Note: the PDK is modified. The flow below ran on IHP SG13G2 with a modified .lib file, in which the cells' delays, pin capacitances and power were randomly rescaled. The results are therefore not those of the original IHP SG13G2. The other PDK files (.lef, .gds, wire RC) are unchanged.

$ cat src/rtl/me_pkg.sv
// rtl/me_pkg.sv - shared constants and helpers for the motion-estimation frame scheduler
//
// Contents:
//   ST_*            FSM state encodings (IDLE, ISSUE, WAIT, WRITE, NEXT, FIN)
//   CUR_MB_WORDS    words per current 16x16 macroblock in engine memory
//   REF_WIN_WORDS   words per reference search window in engine memory
//   RES_* / *_LSB   res_data field layout
//   pack_res()      assembles one result word
package me_pkg;

  typedef logic [2:0] state_t;

  localparam state_t ST_IDLE  = 3'd0;
  localparam state_t ST_ISSUE = 3'd1;
  localparam state_t ST_WAIT  = 3'd2;
  localparam state_t ST_WRITE = 3'd3;
  localparam state_t ST_NEXT  = 3'd4;
  localparam state_t ST_FIN   = 3'd5;

  localparam int CUR_MB_WORDS  = 32;
  localparam int REF_WIN_WORDS = 256;

  localparam int RES_W   = 40;
  localparam int SAD_LSB = 0;
  localparam int SAD_W   = 16;
  localparam int MVX_LSB = 16;
  localparam int MVY_LSB = 22;
  localparam int MV_W    = 6;
  localparam int MBX_LSB = 28;
  localparam int MBY_LSB = 34;
  localparam int MB_W    = 6;

  function automatic logic [RES_W-1:0] pack_res(
    input logic [MB_W-1:0]  mb_y,
    input logic [MB_W-1:0]  mb_x,
    input logic [MV_W-1:0]  mv_y,
    input logic [MV_W-1:0]  mv_x,
    input logic [SAD_W-1:0] sad
  );
    return {mb_y, mb_x, mv_y, mv_x, sad};
  endfunction

endpackage

$ cat src/rtl/me_watchdog.sv
// rtl/me_watchdog.sv - per-macroblock search watchdog counter
//
// Ports:
//   clk, reset   clock, synchronous active-high reset
//   clear_i      zero the count (asserted the cycle before the wait window opens)
//   count_i      high for every cycle spent waiting on the engine
//   expired_o    high in the TIMEOUT-th counted cycle
module me_watchdog #(
  parameter int TIMEOUT = 6000
) (
  input  logic clk,
  input  logic reset,
  input  logic clear_i,
  input  logic count_i,
  output logic expired_o
);

  localparam int CW = $clog2(TIMEOUT + 1);

  logic [CW-1:0] cnt_q;

  // cnt_q holds the number of wait cycles already completed, so the compare
  // against TIMEOUT-1 fires during the TIMEOUT-th wait cycle itself.
  assign expired_o = count_i && (cnt_q == CW'(TIMEOUT - 1));

  always_ff @(posedge clk) begin
    if (reset || clear_i) begin
      cnt_q <= '0;
    end else if (count_i && !expired_o) begin
      cnt_q <= cnt_q + CW'(1);
    end
  end

endmodule

$ cat src/rtl/me_frame_scheduler.sv
// rtl/me_frame_scheduler.sv - walks a frame macroblock by macroblock through a motion-estimation engine
//
// Optional feature: define ME_TIMEOUT_EN to build in the WAIT-state watchdog.
//
// Ports:
//   clk, reset                    clock, synchronous active-high reset
//   cfg_start, cfg_r              frame start pulse, search range code
//   cfg_mb_cols, cfg_mb_rows      frame size in macroblocks
//   busy, frame_done              frame in progress, end-of-frame pulse
//   me_go, me_r                   engine start pulse, latched search range
//   cur_base, ref_base            engine base word addresses
//   me_done, me_sad, me_mv_x/y    engine completion and result
//   res_valid, res_ready, res_data result stream {mb_y, mb_x, mv_y, mv_x, sad}
//   err                           sticky watchdog error
module me_frame_scheduler
  import me_pkg::*;
#(
  parameter int TIMEOUT = 6000,
  parameter int MAX_DIM = 6
) (
  input  logic               clk,
  input  logic               reset,
  input  logic               cfg_start,
  input  logic [1:0]         cfg_r,
  input  logic [MAX_DIM-1:0] cfg_mb_cols,
  input  logic [MAX_DIM-1:0] cfg_mb_rows,
  output logic               busy,
  output logic               frame_done,
  output logic               me_go,
  output logic [1:0]         me_r,
  output logic [15:0]        cur_base,
  output logic [15:0]        ref_base,
  input  logic               me_done,
  input  logic [15:0]        me_sad,
  input  logic [5:0]         me_mv_x,
  input  logic [5:0]         me_mv_y,
  output logic               res_valid,
  input  logic               res_ready,
  output logic [39:0]        res_data,
  output logic               err
);

  state_t             state_q, state_d;
  logic [1:0]         r_q;
  logic [MAX_DIM-1:0] cols_q, rows_q;
  logic [MAX_DIM-1:0] mb_x_q, mb_x_d, mb_y_q, mb_y_d;
  logic [RES_W-1:0]   res_q, res_d;
  logic [15:0]        mb_idx;
  logic               frame_empty, last_col, last_row, timeout;

  assign frame_empty = (cfg_mb_cols == '0) || (cfg_mb_rows == '0);
  assign last_col    = (mb_x_q == cols_q - 1'b1);
  assign last_row    = (mb_y_q == rows_q - 1'b1);

  // Counters only move in NEXT, so the bases stay stable from ISSUE through WAIT.
  assign mb_idx   = 16'(mb_y_q) * 16'(cols_q) + 16'(mb_x_q);
  assign cur_base = mb_idx * 16'(CUR_MB_WORDS);
  assign ref_base = mb_idx * 16'(REF_WIN_WORDS);

  assign busy       = (state_q == ST_ISSUE) || (state_q == ST_WAIT) ||
                      (state_q == ST_WRITE) || (state_q == ST_NEXT);
  assign frame_done = (state_q == ST_FIN);
  assign me_go      = (state_q == ST_ISSUE);
  assign res_valid  = (state_q == ST_WRITE);
  assign res_data   = res_q;
  assign me_r       = r_q;

  always_comb begin
    state_d = state_q;
    mb_x_d  = mb_x_q;
    mb_y_d  = mb_y_q;
    res_d   = res_q;
    case (state_q)
      ST_IDLE: begin
        if (cfg_start) begin
          mb_x_d  = '0;
          mb_y_d  = '0;
          state_d = frame_empty ? ST_FIN : ST_ISSUE;
        end
      end
      ST_ISSUE: state_d = ST_WAIT;
      ST_WAIT: begin
        // A real completion beats a watchdog expiry in the same cycle.
        if (me_done) begin
          res_d   = pack_res(MB_W'(mb_y_q), MB_W'(mb_x_q), me_mv_y, me_mv_x, me_sad);
          state_d = ST_WRITE;
        end else if (timeout) begin
          res_d   = pack_res(MB_W'(mb_y_q), MB_W'(mb_x_q), '0, '0, 16'hFFFF);
          state_d = ST_WRITE;
        end
      end
      ST_WRITE: begin
        if (res_ready) state_d = ST_NEXT;
      end
      ST_NEXT: begin
        if (last_col) begin
          mb_x_d = '0;
          if (last_row) begin
            mb_y_d  = '0;
            state_d = ST_FIN;
          end else begin
            mb_y_d  = mb_y_q + 1'b1;
            state_d = ST_ISSUE;
          end
        end else begin
          mb_x_d  = mb_x_q + 1'b1;
          state_d = ST_ISSUE;
        end
      end
      ST_FIN:  state_d = ST_IDLE;
      default: state_d = ST_IDLE;
    endcase
  end

  always_ff @(posedge clk) begin
    if (reset) begin
      state_q <= ST_IDLE;
      r_q     <= '0;
      cols_q  <= '0;
      rows_q  <= '0;
      mb_x_q  <= '0;
      mb_y_q  <= '0;
      res_q   <= '0;
    end else begin
      state_q <= state_d;
      mb_x_q  <= mb_x_d;
      mb_y_q  <= mb_y_d;
      res_q   <= res_d;
      if ((state_q == ST_IDLE) && cfg_start) begin
        r_q    <= cfg_r;
        cols_q <= cfg_mb_cols;
        rows_q <= cfg_mb_rows;
      end
    end
  end

`ifdef ME_TIMEOUT_EN
  logic err_q;

  // Only ISSUE leads into WAIT, so clearing there restarts the count per block.
  me_watchdog #(.TIMEOUT(TIMEOUT)) u_watchdog (
    .clk       (clk),
    .reset     (reset),
    .clear_i   (state_q == ST_ISSUE),
    .count_i   (state_q == ST_WAIT),
    .expired_o (timeout)
  );

  always_ff @(posedge clk) begin
    if (reset) begin
      err_q <= 1'b0;
    end else if ((state_q == ST_WAIT) && timeout && !me_done) begin
      err_q <= 1'b1;
    end
  end

  assign err = err_q;
`else
  assign timeout = 1'b0;
  assign err     = 1'b0;

  // TIMEOUT feeds only the watchdog; referencing it keeps the parameter
  // interface identical between builds.
  if (TIMEOUT < 1) begin : g_timeout_unused
  end
`endif

endmodule

$ cat config.mk
export PLATFORM = ihp-sg13g2
export DESIGN_NAME = me_frame_scheduler
export DESIGN_NICKNAME = d
export VERILOG_FILES = /design/src/rtl/me_pkg.sv /design/src/rtl/me_watchdog.sv /design/src/rtl/me_frame_scheduler.sv
export SDC_FILE = /design/constraint.sdc
export NUM_CORES = 1
export LEC_CHECK = 0
export ABC_AREA = 1
export BUFFER_PORTS_ARGS = -buffer_cell sg13g2_buf_1
export CAP_MARGIN = 40
export CORE_UTILIZATION = 55
export CTS_CLUSTER_DIAMETER = 150
export DETAILED_ROUTE_END_ITERATION = 10
export HOLD_SLACK_MARGIN = 0.08
export LIB_FILES = /design/modified/sg13g2_stdcell_typ_1p20V_25C.lib
export PLACE_DENSITY = 0.91
export SYNTH_ARGS = -nofsm -noshare
export SYNTH_HDL_FRONTEND = slang
export SYNTH_SLANG_ARGS = --single-unit
$ cat constraint.sdc
create_clock -name clk -period 1.76 [get_ports clk]
set_clock_uncertainty 0.1 [all_clocks]
set_input_delay 0.176 -clock clk [delete_from_list [all_inputs] [get_ports clk]]
set_output_delay 0.176 -clock clk [all_outputs]
set_load 0.01 [all_outputs]
$ cat ihp-sg13g2_excerpts/config.mk
# Some lines of ihp-sg13g2/config.mk
# The design's config.mk overrides what is set with ?=.
export DONT_USE_CELLS += \
sg13g2_lgcp_1 \
sg13g2_sighold \
sg13g2_slgcp_1 \
sg13g2_dfrbp_2
export MIN_ROUTING_LAYER    ?= Metal2
export MAX_ROUTING_LAYER    ?= Metal5
$ cat ihp-sg13g2_excerpts/tech.lef
# Some lines of ihp-sg13g2/lef/sg13g2_tech.lef
LAYER Metal2
  TYPE ROUTING ;
  DIRECTION VERTICAL ;
  PITCH 0.48 ;
  WIDTH 0.20 ;
END Metal2
LAYER Metal3
  TYPE ROUTING ;
  DIRECTION HORIZONTAL ;
  PITCH 0.42 ;
  WIDTH 0.20 ;
END Metal3
LAYER Metal4
  TYPE ROUTING ;
  DIRECTION VERTICAL ;
  PITCH 0.48 ;
  WIDTH 0.20 ;
END Metal4
LAYER Metal5
  TYPE ROUTING ;
  DIRECTION HORIZONTAL ;
  PITCH 0.42 ;
  WIDTH 0.20 ;
END Metal5
# Some lines of ihp-sg13g2/lef/sg13g2_stdcell.lef
SITE CoreSite
  CLASS CORE ;
  SIZE 0.48 BY 3.78 ;
END CoreSite
$ cat ihp-sg13g2_excerpts/setRC.tcl
# Some lines of ihp-sg13g2/setRC.tcl
# kohm/um and pF/um, for estimates until the routed wires are extracted.
set_layer_rc -layer Metal2 -resistance 2.53519E-03 -capacitance 1.69121E-04
set_layer_rc -layer Metal3 -resistance 1.54329E-03 -capacitance 1.82832E-04
set_layer_rc -layer Metal4 -resistance 6.31424E-04 -capacitance 1.66454E-04
set_layer_rc -layer Metal5 -resistance 6.84051E-04 -capacitance 8.57431E-05
set_wire_rc -signal -resistance 2.07259E-03 -capacitance 1.73072E-04
set_wire_rc -clock -resistance 2.48603E-03 -capacitance 1.44812E-04
$ cat ihp-sg13g2_excerpts/modified/cells.lib
/* Modified .lib (not the original IHP SG13G2 values) */
/* Excerpt of the modified library that the flow read. Cells: for some kinds of gate, the type with
   the most instances after synthesis. It also covers part of the worst setup path after synthesis.
   Some of that path's arcs have their delay table, with only the index points near the path's slews
   and loads. Where several tables fit an arc's edges, the slowest sets its delay; tables that set
   no delay on this path are left out. The other tables are samples, cut to their first index
   points. Other cells, attributes and tables are omitted. */
/* /design/modified/sg13g2_stdcell_typ_1p20V_25C.lib (modified) */
library (sg13g2_stdcell_typ_1p20V_25C) {
  delay_model : table_lookup;
  capacitive_load_unit (1,pf);
  leakage_power_unit : "1pW";
  time_unit : "1ns";
  voltage_unit : "1V";
  nom_voltage : 1.2;
  power_lut_template (POWER_7x7ds1) {
    variable_1 : input_transition_time;
    variable_2 : total_output_net_capacitance;
  }
  lu_table_template (TIMING_DELAY_7x7ds1) {
    variable_1 : input_net_transition;
    variable_2 : total_output_net_capacitance;
  }
  power_lut_template (passive_POWER_7x1ds1) {
    variable_1 : input_transition_time;
  }
  cell (sg13g2_a21oi_1) {
    area : 9.072;
    cell_leakage_power : 111.043;
    pin (Y) {
      direction : "output";
      function : "!((A1*A2)+B1)";
      timing () {
        related_pin : "A1";
        timing_sense : negative_unate;
        timing_type : combinational;
        cell_rise (TIMING_DELAY_7x7ds1) {
          index_1 ("0.0186, 0.0966, 0.174");
          index_2 ("0.001, 0.0234, 0.039");
          values ( \
            "0.0384664, 0.146536, 0.220364", \
            "0.0595712, 0.173153, 0.247328", \
            "0.071124, 0.195531, 0.270649" \
          );
        }
      }
      internal_power () {
        related_pin : "B1";
        rise_power (POWER_7x7ds1) {
          index_1 ("0.0186, 0.0966");
          index_2 ("0.001, 0.0234, 0.039");
          values ( \
            "0.00242526, 0.00290915, 0.00286451", \
            "0.00236097, 0.00264001, 0.00269195" \
          );
        }
      }
    }
    pin (A1) {
      direction : "input";
      capacitance : 0.00379754;
    }
    pin (A2) {
      direction : "input";
      capacitance : 0.00384236;
    }
    pin (B1) {
      direction : "input";
      capacitance : 0.00362665;
    }
  }
  cell (sg13g2_and2_1) {
    area : 9.072;
    cell_leakage_power : 82.566;
    pin (X) {
      direction : "output";
      function : "(A*B)";
      timing () {
        related_pin : "A";
        timing_sense : positive_unate;
        timing_type : combinational;
        cell_rise (TIMING_DELAY_7x7ds1) {
          index_1 ("0.0186, 0.0966");
          index_2 ("0.001, 0.0234, 0.039");
          values ( \
            "0.053701, 0.109416, 0.144816", \
            "0.0797746, 0.136278, 0.171616" \
          );
        }
      }
    }
    pin (A) {
      direction : "input";
      capacitance : 0.00287309;
    }
    pin (B) {
      direction : "input";
      capacitance : 0.00286582;
    }
  }
  cell (sg13g2_buf_1) {
    area : 7.2576;
    cell_leakage_power : 59.5712;
    pin (X) {
      direction : "output";
      function : "A";
    }
    pin (A) {
      direction : "input";
      capacitance : 0.00255763;
    }
  }
  cell (sg13g2_buf_16) {
    area : 45.36;
    pin (X) {
      direction : "output";
      function : "A";
      timing () {
        related_pin : "A";
        timing_sense : positive_unate;
        timing_type : combinational;
        cell_rise (TIMING_DELAY_7x7ds1) {
          index_1 ("0.0186, 0.0966, 0.174");
          index_2 ("0.001, 0.3744, 0.624");
          values ( \
            "0.0688426, 0.159829, 0.214024", \
            "0.11514, 0.207594, 0.261675", \
            "0.145172, 0.240106, 0.293947" \
          );
        }
      }
    }
    pin (A) {
      direction : "input";
      capacitance : 0.0192664;
    }
  }
  cell (sg13g2_dfrbpq_1) {
    area : 48.9888;
    cell_leakage_power : 454.359;
    pin (Q) {
      direction : "output";
      function : "IQ";
      timing () {
        related_pin : "CLK";
        timing_sense : non_unate;
        timing_type : rising_edge;
        cell_rise (TIMING_DELAY_7x7ds1) {
          index_1 ("0.0186, 0.0966, 0.174");
          index_2 ("0.001, 0.0234");
          values ( \
            "0.126613, 0.17946", \
            "0.157045, 0.210359", \
            "0.177837, 0.231053" \
          );
        }
      }
    }
    pin (CLK) {
      direction : "input";
      capacitance : 0.00274198;
      internal_power () {
        rise_power (passive_POWER_7x1ds1) {
          index_1 ("0.0186, 0.0966, 0.174");
          values ( \
            "0.0117096, 0.0113001, 0.0113281" \
          );
        }
      }
    }
    pin (D) {
      direction : "input";
      capacitance : 0.00140542;
    }
    pin (RESET_B) {
      direction : "input";
      capacitance : 0.00503579;
    }
    ff (IQ,IQN) {
      clear : "RESET_B'";
      clocked_on : "CLK";
      next_state : "D";
    }
  }
  cell (sg13g2_inv_1) {
    area : 5.4432;
    cell_leakage_power : 56.0728;
    pin (Y) {
      direction : "output";
      function : "!(A)";
      timing () {
        related_pin : "A";
        timing_sense : negative_unate;
        timing_type : combinational;
        cell_rise (TIMING_DELAY_7x7ds1) {
          index_1 ("0.0186, 0.0966");
          index_2 ("0.001, 0.0234");
          values ( \
            "0.0246776, 0.101876", \
            "0.0478001, 0.152855" \
          );
        }
      }
    }
    pin (A) {
      direction : "input";
      capacitance : 0.00237998;
    }
  }
  cell (sg13g2_nand2_1) {
    area : 7.2576;
    cell_leakage_power : 46.31;
    pin (Y) {
      direction : "output";
      function : "!(A*B)";
    }
    pin (A) {
      direction : "input";
      capacitance : 0.0024819;
    }
    pin (B) {
      direction : "input";
      capacitance : 0.00256118;
    }
  }
  cell (sg13g2_nand2_2) {
    area : 10.8864;
    pin (Y) {
      direction : "output";
      function : "!(A*B)";
      timing () {
        related_pin : "A";
        timing_sense : negative_unate;
        timing_type : combinational;
        cell_rise (TIMING_DELAY_7x7ds1) {
          index_1 ("0.0186, 0.0966");
          index_2 ("0.001, 0.0468, 0.078");
          values ( \
            "0.0161514, 0.0684875, 0.102752", \
            "0.0307878, 0.102188, 0.137642" \
          );
        }
      }
    }
    pin (A) {
      direction : "input";
      capacitance : 0.00480879;
    }
    pin (B) {
      direction : "input";
      capacitance : 0.00491329;
    }
  }
  cell (sg13g2_nor2_1) {
    area : 7.2576;
    cell_leakage_power : 73.8019;
    pin (Y) {
      direction : "output";
      function : "!(A+B)";
      timing () {
        related_pin : "A";
        timing_sense : negative_unate;
        timing_type : combinational;
        cell_rise (TIMING_DELAY_7x7ds1) {
          index_1 ("0.0186, 0.0966");
          index_2 ("0.001, 0.0234");
          values ( \
            "0.04027, 0.166", \
            "0.0629862, 0.195878" \
          );
        }
      }
    }
    pin (A) {
      direction : "input";
      capacitance : 0.00246295;
    }
    pin (B) {
      direction : "input";
      capacitance : 0.00236444;
    }
  }
  cell (sg13g2_o21ai_1) {
    area : 9.072;
    cell_leakage_power : 119.042;
    pin (Y) {
      direction : "output";
      function : "!((A1+A2)*B1)";
      timing () {
        related_pin : "A1";
        timing_sense : negative_unate;
        timing_type : combinational;
        cell_rise (TIMING_DELAY_7x7ds1) {
          index_1 ("0.0186, 0.0966, 0.174");
          index_2 ("0.001, 0.0234, 0.039");
          values ( \
            "0.0675099, 0.225863, 0.334294", \
            "0.0963018, 0.258592, 0.367309", \
            "0.115023, 0.286603, 0.395717" \
          );
        }
      }
    }
    pin (A1) {
      direction : "input";
      capacitance : 0.00300068;
    }
    pin (A2) {
      direction : "input";
      capacitance : 0.00297313;
    }
    pin (B1) {
      direction : "input";
      capacitance : 0.00285657;
    }
  }
  cell (sg13g2_or2_1) {
    area : 9.072;
    cell_leakage_power : 119.491;
    pin (X) {
      direction : "output";
      function : "(A+B)";
      timing () {
        related_pin : "A";
        timing_sense : positive_unate;
        timing_type : combinational;
        cell_rise (TIMING_DELAY_7x7ds1) {
          index_1 ("0.0186, 0.0966, 0.174");
          index_2 ("0.001, 0.0234, 0.039");
          values ( \
            "0.0546757, 0.118671, 0.160801", \
            "0.0907245, 0.155227, 0.197409", \
            "0.113972, 0.179318, 0.22146" \
          );
        }
      }
    }
    pin (A) {
      direction : "input";
      capacitance : 0.0021725;
    }
    pin (B) {
      direction : "input";
      capacitance : 0.00202147;
    }
  }
  cell (sg13g2_tiehi) {
    area : 7.2576;
    cell_leakage_power : 31.3557;
    pin (L_HI) {
      direction : "output";
      function : "1";
    }
  }
  cell (sg13g2_xnor2_1) {
    area : 14.5152;
    cell_leakage_power : 148.023;
    pin (Y) {
      direction : "output";
      function : "!(A^B)";
      timing () {
        related_pin : "B";
        timing_sense : positive_unate;
        timing_type : combinational;
        when : "A";
        cell_fall (TIMING_DELAY_7x7ds1) {
          index_1 ("0.0186, 0.0966");
          index_2 ("0.001, 0.0234, 0.039");
          values ( \
            "0.0496385, 0.112601, 0.1565", \
            "0.071731, 0.136358, 0.180409" \
          );
        }
      }
      internal_power () {
        related_pin : "B";
        rise_power (POWER_7x7ds1) {
          index_1 ("0.0186, 0.0966");
          index_2 ("0.001, 0.0234");
          values ( \
            "0.00755693, 0.00752552", \
            "0.0072366, 0.00738636" \
          );
        }
      }
    }
    pin (A) {
      direction : "input";
      capacitance : 0.00477852;
    }
    pin (B) {
      direction : "input";
      capacitance : 0.00432506;
    }
  }
}
Results with the modified .lib:
* Use of the excerpt's cells after synthesis
** Cells by type
- inv_1 :: number 92, area of all instances 500.8 sq um
- a21oi_1 :: number 77, area of all instances 698.5 sq um
- dfrbpq_1 :: number 69, area of all instances 3380.2 sq um
- o21ai_1 :: number 66, area of all instances 598.8 sq um
- xnor2_1 :: number 61, area of all instances 885.4 sq um
- nand2_1 :: number 59, area of all instances 428.2 sq um
- buf_1 :: number 42, area of all instances 304.8 sq um
- nor2_1 :: number 30, area of all instances 217.7 sq um
- nand2_2 :: number 15, area of all instances 163.3 sq um
- and2_1 :: number 4, area of all instances 36.3 sq um
- or2_1 :: number 2, area of all instances 18.1 sq um
- buf_16 :: number 1, area of all instances 45.4 sq um
- tiehi :: number 1, area of all instances 7.3 sq um
- other types (16) :: number 110, area of all instances 1349.8 sq um
- all cells :: number 629, area of all instances 8634.6 sq um

* Cell delays on the worst setup path before layout
OpenSTA, ideal clock, no wires.
** Start of the path
- Kind :: reg-to-output
- Clock arrival at the launching flip-flop :: 0.0000 ns
** Arcs
- dfrbpq_1 :: timing arc CLK to Q, transitions rise to rise, input transition 0.0000 ns, load capacitance 0.0222 pF, cell delay 0.1694 ns, arrival at the output 0.1694 ns
- buf_16 :: timing arc A to X, transitions rise to rise, input transition 0.0800 ns, load capacitance 0.0343 pF, cell delay 0.1135 ns, arrival at the output 0.2829 ns
- nand2_2 :: timing arc B to Y, transitions rise to fall, input transition 0.0311 ns, load capacitance 0.0068 pF, cell delay 0.0397 ns, arrival at the output 0.3226 ns
- xnor2_1 :: timing arc B to Y, transitions fall to fall, input transition 0.0281 ns, load capacitance 0.0066 pF, cell delay 0.0682 ns, arrival at the output 0.3908 ns
- xnor2_1 :: timing arc B to Y, transitions fall to fall, input transition 0.0414 ns, load capacitance 0.0081 pF, cell delay 0.0762 ns, arrival at the output 0.4670 ns
- xnor2_1 :: timing arc B to Y, transitions fall to fall, input transition 0.0479 ns, load capacitance 0.0072 pF, cell delay 0.0755 ns, arrival at the output 0.5425 ns
- xnor2_1 :: timing arc B to Y, transitions fall to fall, input transition 0.0437 ns, load capacitance 0.0061 pF, cell delay 0.0712 ns, arrival at the output 0.6137 ns
- xnor2_1 :: timing arc B to Y, transitions fall to fall, input transition 0.0411 ns, load capacitance 0.0081 pF, cell delay 0.0762 ns, arrival at the output 0.6899 ns
- xnor2_1 :: timing arc B to Y, transitions fall to fall, input transition 0.0478 ns, load capacitance 0.0066 pF, cell delay 0.0738 ns, arrival at the output 0.7638 ns
- xnor2_1 :: timing arc B to Y, transitions fall to fall, input transition 0.0467 ns, load capacitance 0.0077 pF, cell delay 0.0767 ns, arrival at the output 0.8405 ns
- xnor2_1 :: timing arc B to Y, transitions fall to fall, input transition 0.0494 ns, load capacitance 0.0068 pF, cell delay 0.0748 ns, arrival at the output 0.9153 ns
- xnor2_1 :: timing arc B to Y, transitions fall to fall, input transition 0.0434 ns, load capacitance 0.0095 pF, cell delay 0.0809 ns, arrival at the output 0.9962 ns
- nand2_2 :: timing arc B to Y, transitions fall to rise, input transition 0.0540 ns, load capacitance 0.0049 pF, cell delay 0.0331 ns, arrival at the output 1.0293 ns
- nand2_2 :: timing arc A to Y, transitions rise to fall, input transition 0.0239 ns, load capacitance 0.0090 pF, cell delay 0.0372 ns, arrival at the output 1.0665 ns
- nand2_2 :: timing arc A to Y, transitions fall to rise, input transition 0.0316 ns, load capacitance 0.0049 pF, cell delay 0.0233 ns, arrival at the output 1.0898 ns
- nand2_2 :: timing arc A to Y, transitions rise to fall, input transition 0.0238 ns, load capacitance 0.0090 pF, cell delay 0.0372 ns, arrival at the output 1.1270 ns
- nand2_2 :: timing arc A to Y, transitions fall to rise, input transition 0.0316 ns, load capacitance 0.0049 pF, cell delay 0.0233 ns, arrival at the output 1.1502 ns
- nand2_2 :: timing arc A to Y, transitions rise to fall, input transition 0.0242 ns, load capacitance 0.0090 pF, cell delay 0.0372 ns, arrival at the output 1.1875 ns
- nand2_2 :: timing arc A to Y, transitions fall to rise, input transition 0.0316 ns, load capacitance 0.0049 pF, cell delay 0.0233 ns, arrival at the output 1.2108 ns
- nand2_2 :: timing arc A to Y, transitions rise to fall, input transition 0.0242 ns, load capacitance 0.0090 pF, cell delay 0.0372 ns, arrival at the output 1.2481 ns
- nand2_2 :: timing arc A to Y, transitions fall to rise, input transition 0.0316 ns, load capacitance 0.0049 pF, cell delay 0.0233 ns, arrival at the output 1.2714 ns
- nand2_2 :: timing arc A to Y, transitions rise to fall, input transition 0.0244 ns, load capacitance 0.0043 pF, cell delay 0.0290 ns, arrival at the output 1.3004 ns
- xnor2_1 :: timing arc B to Y, transitions fall to fall, input transition 0.0212 ns, load capacitance 0.0100 pF, cell delay 0.0757 ns, arrival at the output 1.3760 ns
** End of the path
- Arrival time :: 1.3760 ns
- Required time :: 1.4840 ns
- Path slack :: 0.1080 ns

Results with the modified .lib:
==> qor.csv <==
metric;value;unit
reg2reg path depth;6;
Internal;4.52;mW
peak supply drop;0.0144;V
clock-pin slew on the worst setup and hold paths;0.04;ns
worst hold start;res_data[38];
sequential power share;46.9;%
n_taps;0;
Setup CP Type;reg2out;
Site Rows;32;
top_reg_cell synth;dfrbpq_1;
clk root buf;buf_4;
Max Transition Viols Final;0;
P&R area growth vs syn;31.4;%
final WL;18.8;mm
Synth Instances;629;
Pwr Density;557;nW/um^2
Arr. time, crit path;1.92;ns
max-fanout violation count;1;
share of layout cells above drive strength 1;9.20;%
Starting Density;57.2;%
Worst R2R Start;state_q[2];
Crit. End Element;primary output;
P_sw;1.80;mW
fmax;456;MHz
worst rel slew slack;89.5;%
switching share of power;28.5;%
port bufs;111;
core area;15100;um^2
Bufs on Longest Clock Path;2;
final RePlAce weighted congestion;0.530;
first-pass GRT wire length;29.7;mm
Combinational Power Share;32.8;%
Die Area;25700;um^2
ANT nets after route;0;
# Max-Cap Violations;0;
Post-DP HPWL;12.9;mm
GRT Overall Usage;9.91;%
later-pin clock latency in the skew report;0.44;ns
drt first-iter violations;277;
Final Setup Violations;13;
global route overflow;0;
Routed wire per std cell;20.6;um
synthesized area;8630;um^2
# H-tree levels;4;
Antenna Cells;0;
number of global-route vias before repair;4635;
final worst slack;-0.431;ns
Initial DRT Pass Iterations;4;
Hold Path Stages;2;
Die Y;160;um
average size of a mapped cell;13.7;um^2
Design Power;6.32;mW
Clk pwr share;20.3;%
Slew @ Worst Pin;0.262;ns
TNS Setup;-3.43;ns
Synth cell types;29;
drt drc;0;
leading area contributor after synthesis;dfrbpq_1;
Worst Path Max Fanout;7;
register-to-register setup slack;0.13;ns
Place WS;-0.0399;ns
CTS tree;done;
unrepaired setup endpoints after global routing;yes;
Yosys reg bits;69;
Via density;5.19;
RR Endpoint;rows_q[1];
crit share post-route;125;%
violated checks;max-fanout violations, negative setup slack;
CTS Buf Count;17;
final hold violations;0;
clock sink total;69;
CP required;1.48;ns
WHS;0.148;ns
Area contributors post-synth;dfrbpq_1, xnor2_1, a21oi_1, o21ai_1, inv_1;
Worst Setup Start Kind;flip-flop;
Static Leak;198;nW
most frequent cell after synthesis;inv_1;
Via Count;4742;
largest net degree at the start of global routing;17;
Yosys top cell area share;39.1;%
Ys Warns;1;
Seq/Total Area, Yosys;39.1;%
Endpoint, Worst Hold;res_data[38];
Period minus WS final;2.19;ns
Die X;160;um
I/O pins;126;
initial antenna violation count;0;
outcome;finished with violations;
most frequent cells after synthesis;inv_1, a21oi_1, dfrbpq_1;
Worst Hold Class;reg2reg;
Final #Nets;951;
## stage by stage
step                util (%)  instances  area (um^2)
global placement        64.9        815         9790
finish                  75.2        913        11300
detailed placement      64.9        815         9790
CTS                     74.6        906        11300
global route            75.2        913        11300
floorplan                  -        710         9220
## cells by family after synthesis
| family | after synthesis | share of synthesized area [%] |
|---|---|---|
| AO/OA/AOI/OAI | 148 | 15.7 |
| XOR/XNOR | 92 | 15.5 |
| buffers and inverters | 148 | 12.8 |
| flip-flops | 69 | 39.1 |
| other | 2 | 0.168 |
| AND/OR/NAND/NOR | 170 | 16.7 |
## worst max-delay path by stage
| stage | startpoint | end | slack (ns) | cells after the start |
|---|---|---|---|---|
| 2_1_floorplan | mb_y_q[1] | cur_base[15] | 0.11 | 22 |
| 3_3_place_gp | mb_y_q[1] | cur_base[15] | 0.03 | 22 |
| 3_5_place_dp | mb_y_q[2] | cur_base[15] | -0.04 | 24 |
| 4_1_cts | cols_q[4] | cur_base[15] | -0.44 | 22 |
| 5_1_grt | mb_y_q[1] | cur_base[15] | -0.64 | 22 |
| 6_report | cols_q[2] | cur_base[15] | -0.43 | 24 |
## per-layer routing
layer	wire, um	track usage, %	vias to the layer above
Metal1	-	-	2492
Metal2	10600	27.8	2037
Metal3	6770	12.9	208
Metal4	1370	0.794	5
Metal5	18	0	-
## area by class of cell
type	instances	area, um^2
Inverter	93	513
Clock buffer	28	492
Tie cell	83	602
Timing Repair Buffer	230	2180
Fill cell	637	3750
Multi-Input combinational cell	410	4160
Sequential cell	69	3400
## cells in the final DEF, fill, tap and decap left out
master         Yosys  layout
nor4_1             6       6
o21ai_1           66      66
dfrbpq_1          69      58
and2_1             4       4
nand3b_1           2       2
nand2_1           59      54
nand2_2           15      20
nor3_1            12      12
xor2_1            31      31
nor2_1            30      29
nand2b_1          15      15
tielo              1      14
dlygate4sd3_1      0      52
buf_4              2       2
inv_1             92      91
nand3_1            9       9
a21oi_1           77      77
a21o_1             2       2
buf_1             42     157
xnor2_1           61      61
nor2_2             0       1
or2_1              2       2
tiehi              1      69
a22oi_1            3       3
inv_4              0       1
buf_2              1      31
buf_8              9      16
nor2b_2            0       1
nand4_1            2       2
nor2b_1           11      10
dfrbpq_2           0      11
inv_2              1       1
and3_1             3       3
## registers in the layout (all words and copies together), names as in the netlist
register  count
res_data     40
mb_y_q        6
state_q       3
rows_q        6
me_r          2
cols_q        6
mb_x_q        6
## critical path: stages (launching register included)
cell and delay (ns):
dfrbpq_2 0.19, nand2_1 0.05, xnor2_1 0.08, xor2_1 0.11, xnor2_1 0.09, xnor2_1 0.08
xnor2_1 0.09, xnor2_1 0.09, xnor2_1 0.08, nand2_1 0.05, nand2_2 0.03, nand2_2 0.03
nand2_2 0.03, nand2_2 0.04, nand2_2 0.03, nand2_2 0.03, nand2_2 0.03, nand2_2 0.03
nand2_2 0.03, nand2_2 0.03, nand2_2 0.03, nand2_2 0.03, nand2_2 0.02, xnor2_1 0.05
buf_2 0.10
## power by group through the flow
stage	Clock [mW]	Sequential [mW]	Combinational, mW
global placement	0	2.95	1.72
finish	1.28	2.97	2.07
detailed placement	0	2.97	1.77
global route	1.37	3.00	2.29
CTS	1.29	2.95	1.96
floorplan	0	2.93	1.45
## what timing repair did
| item | in CTS | in global routing |
|---|---|---|
| endpoints found under the setup margin | 13 | 27 |
| endpoints found under the hold margin | 57 | 0 |
| resized for setup | 25 | 13 |
| pin swaps | 10 | 17 |
| hold buffers | 52 | 0 |
| setup buffers | 12 | 9 |
(Power assumes the default switching activity.)
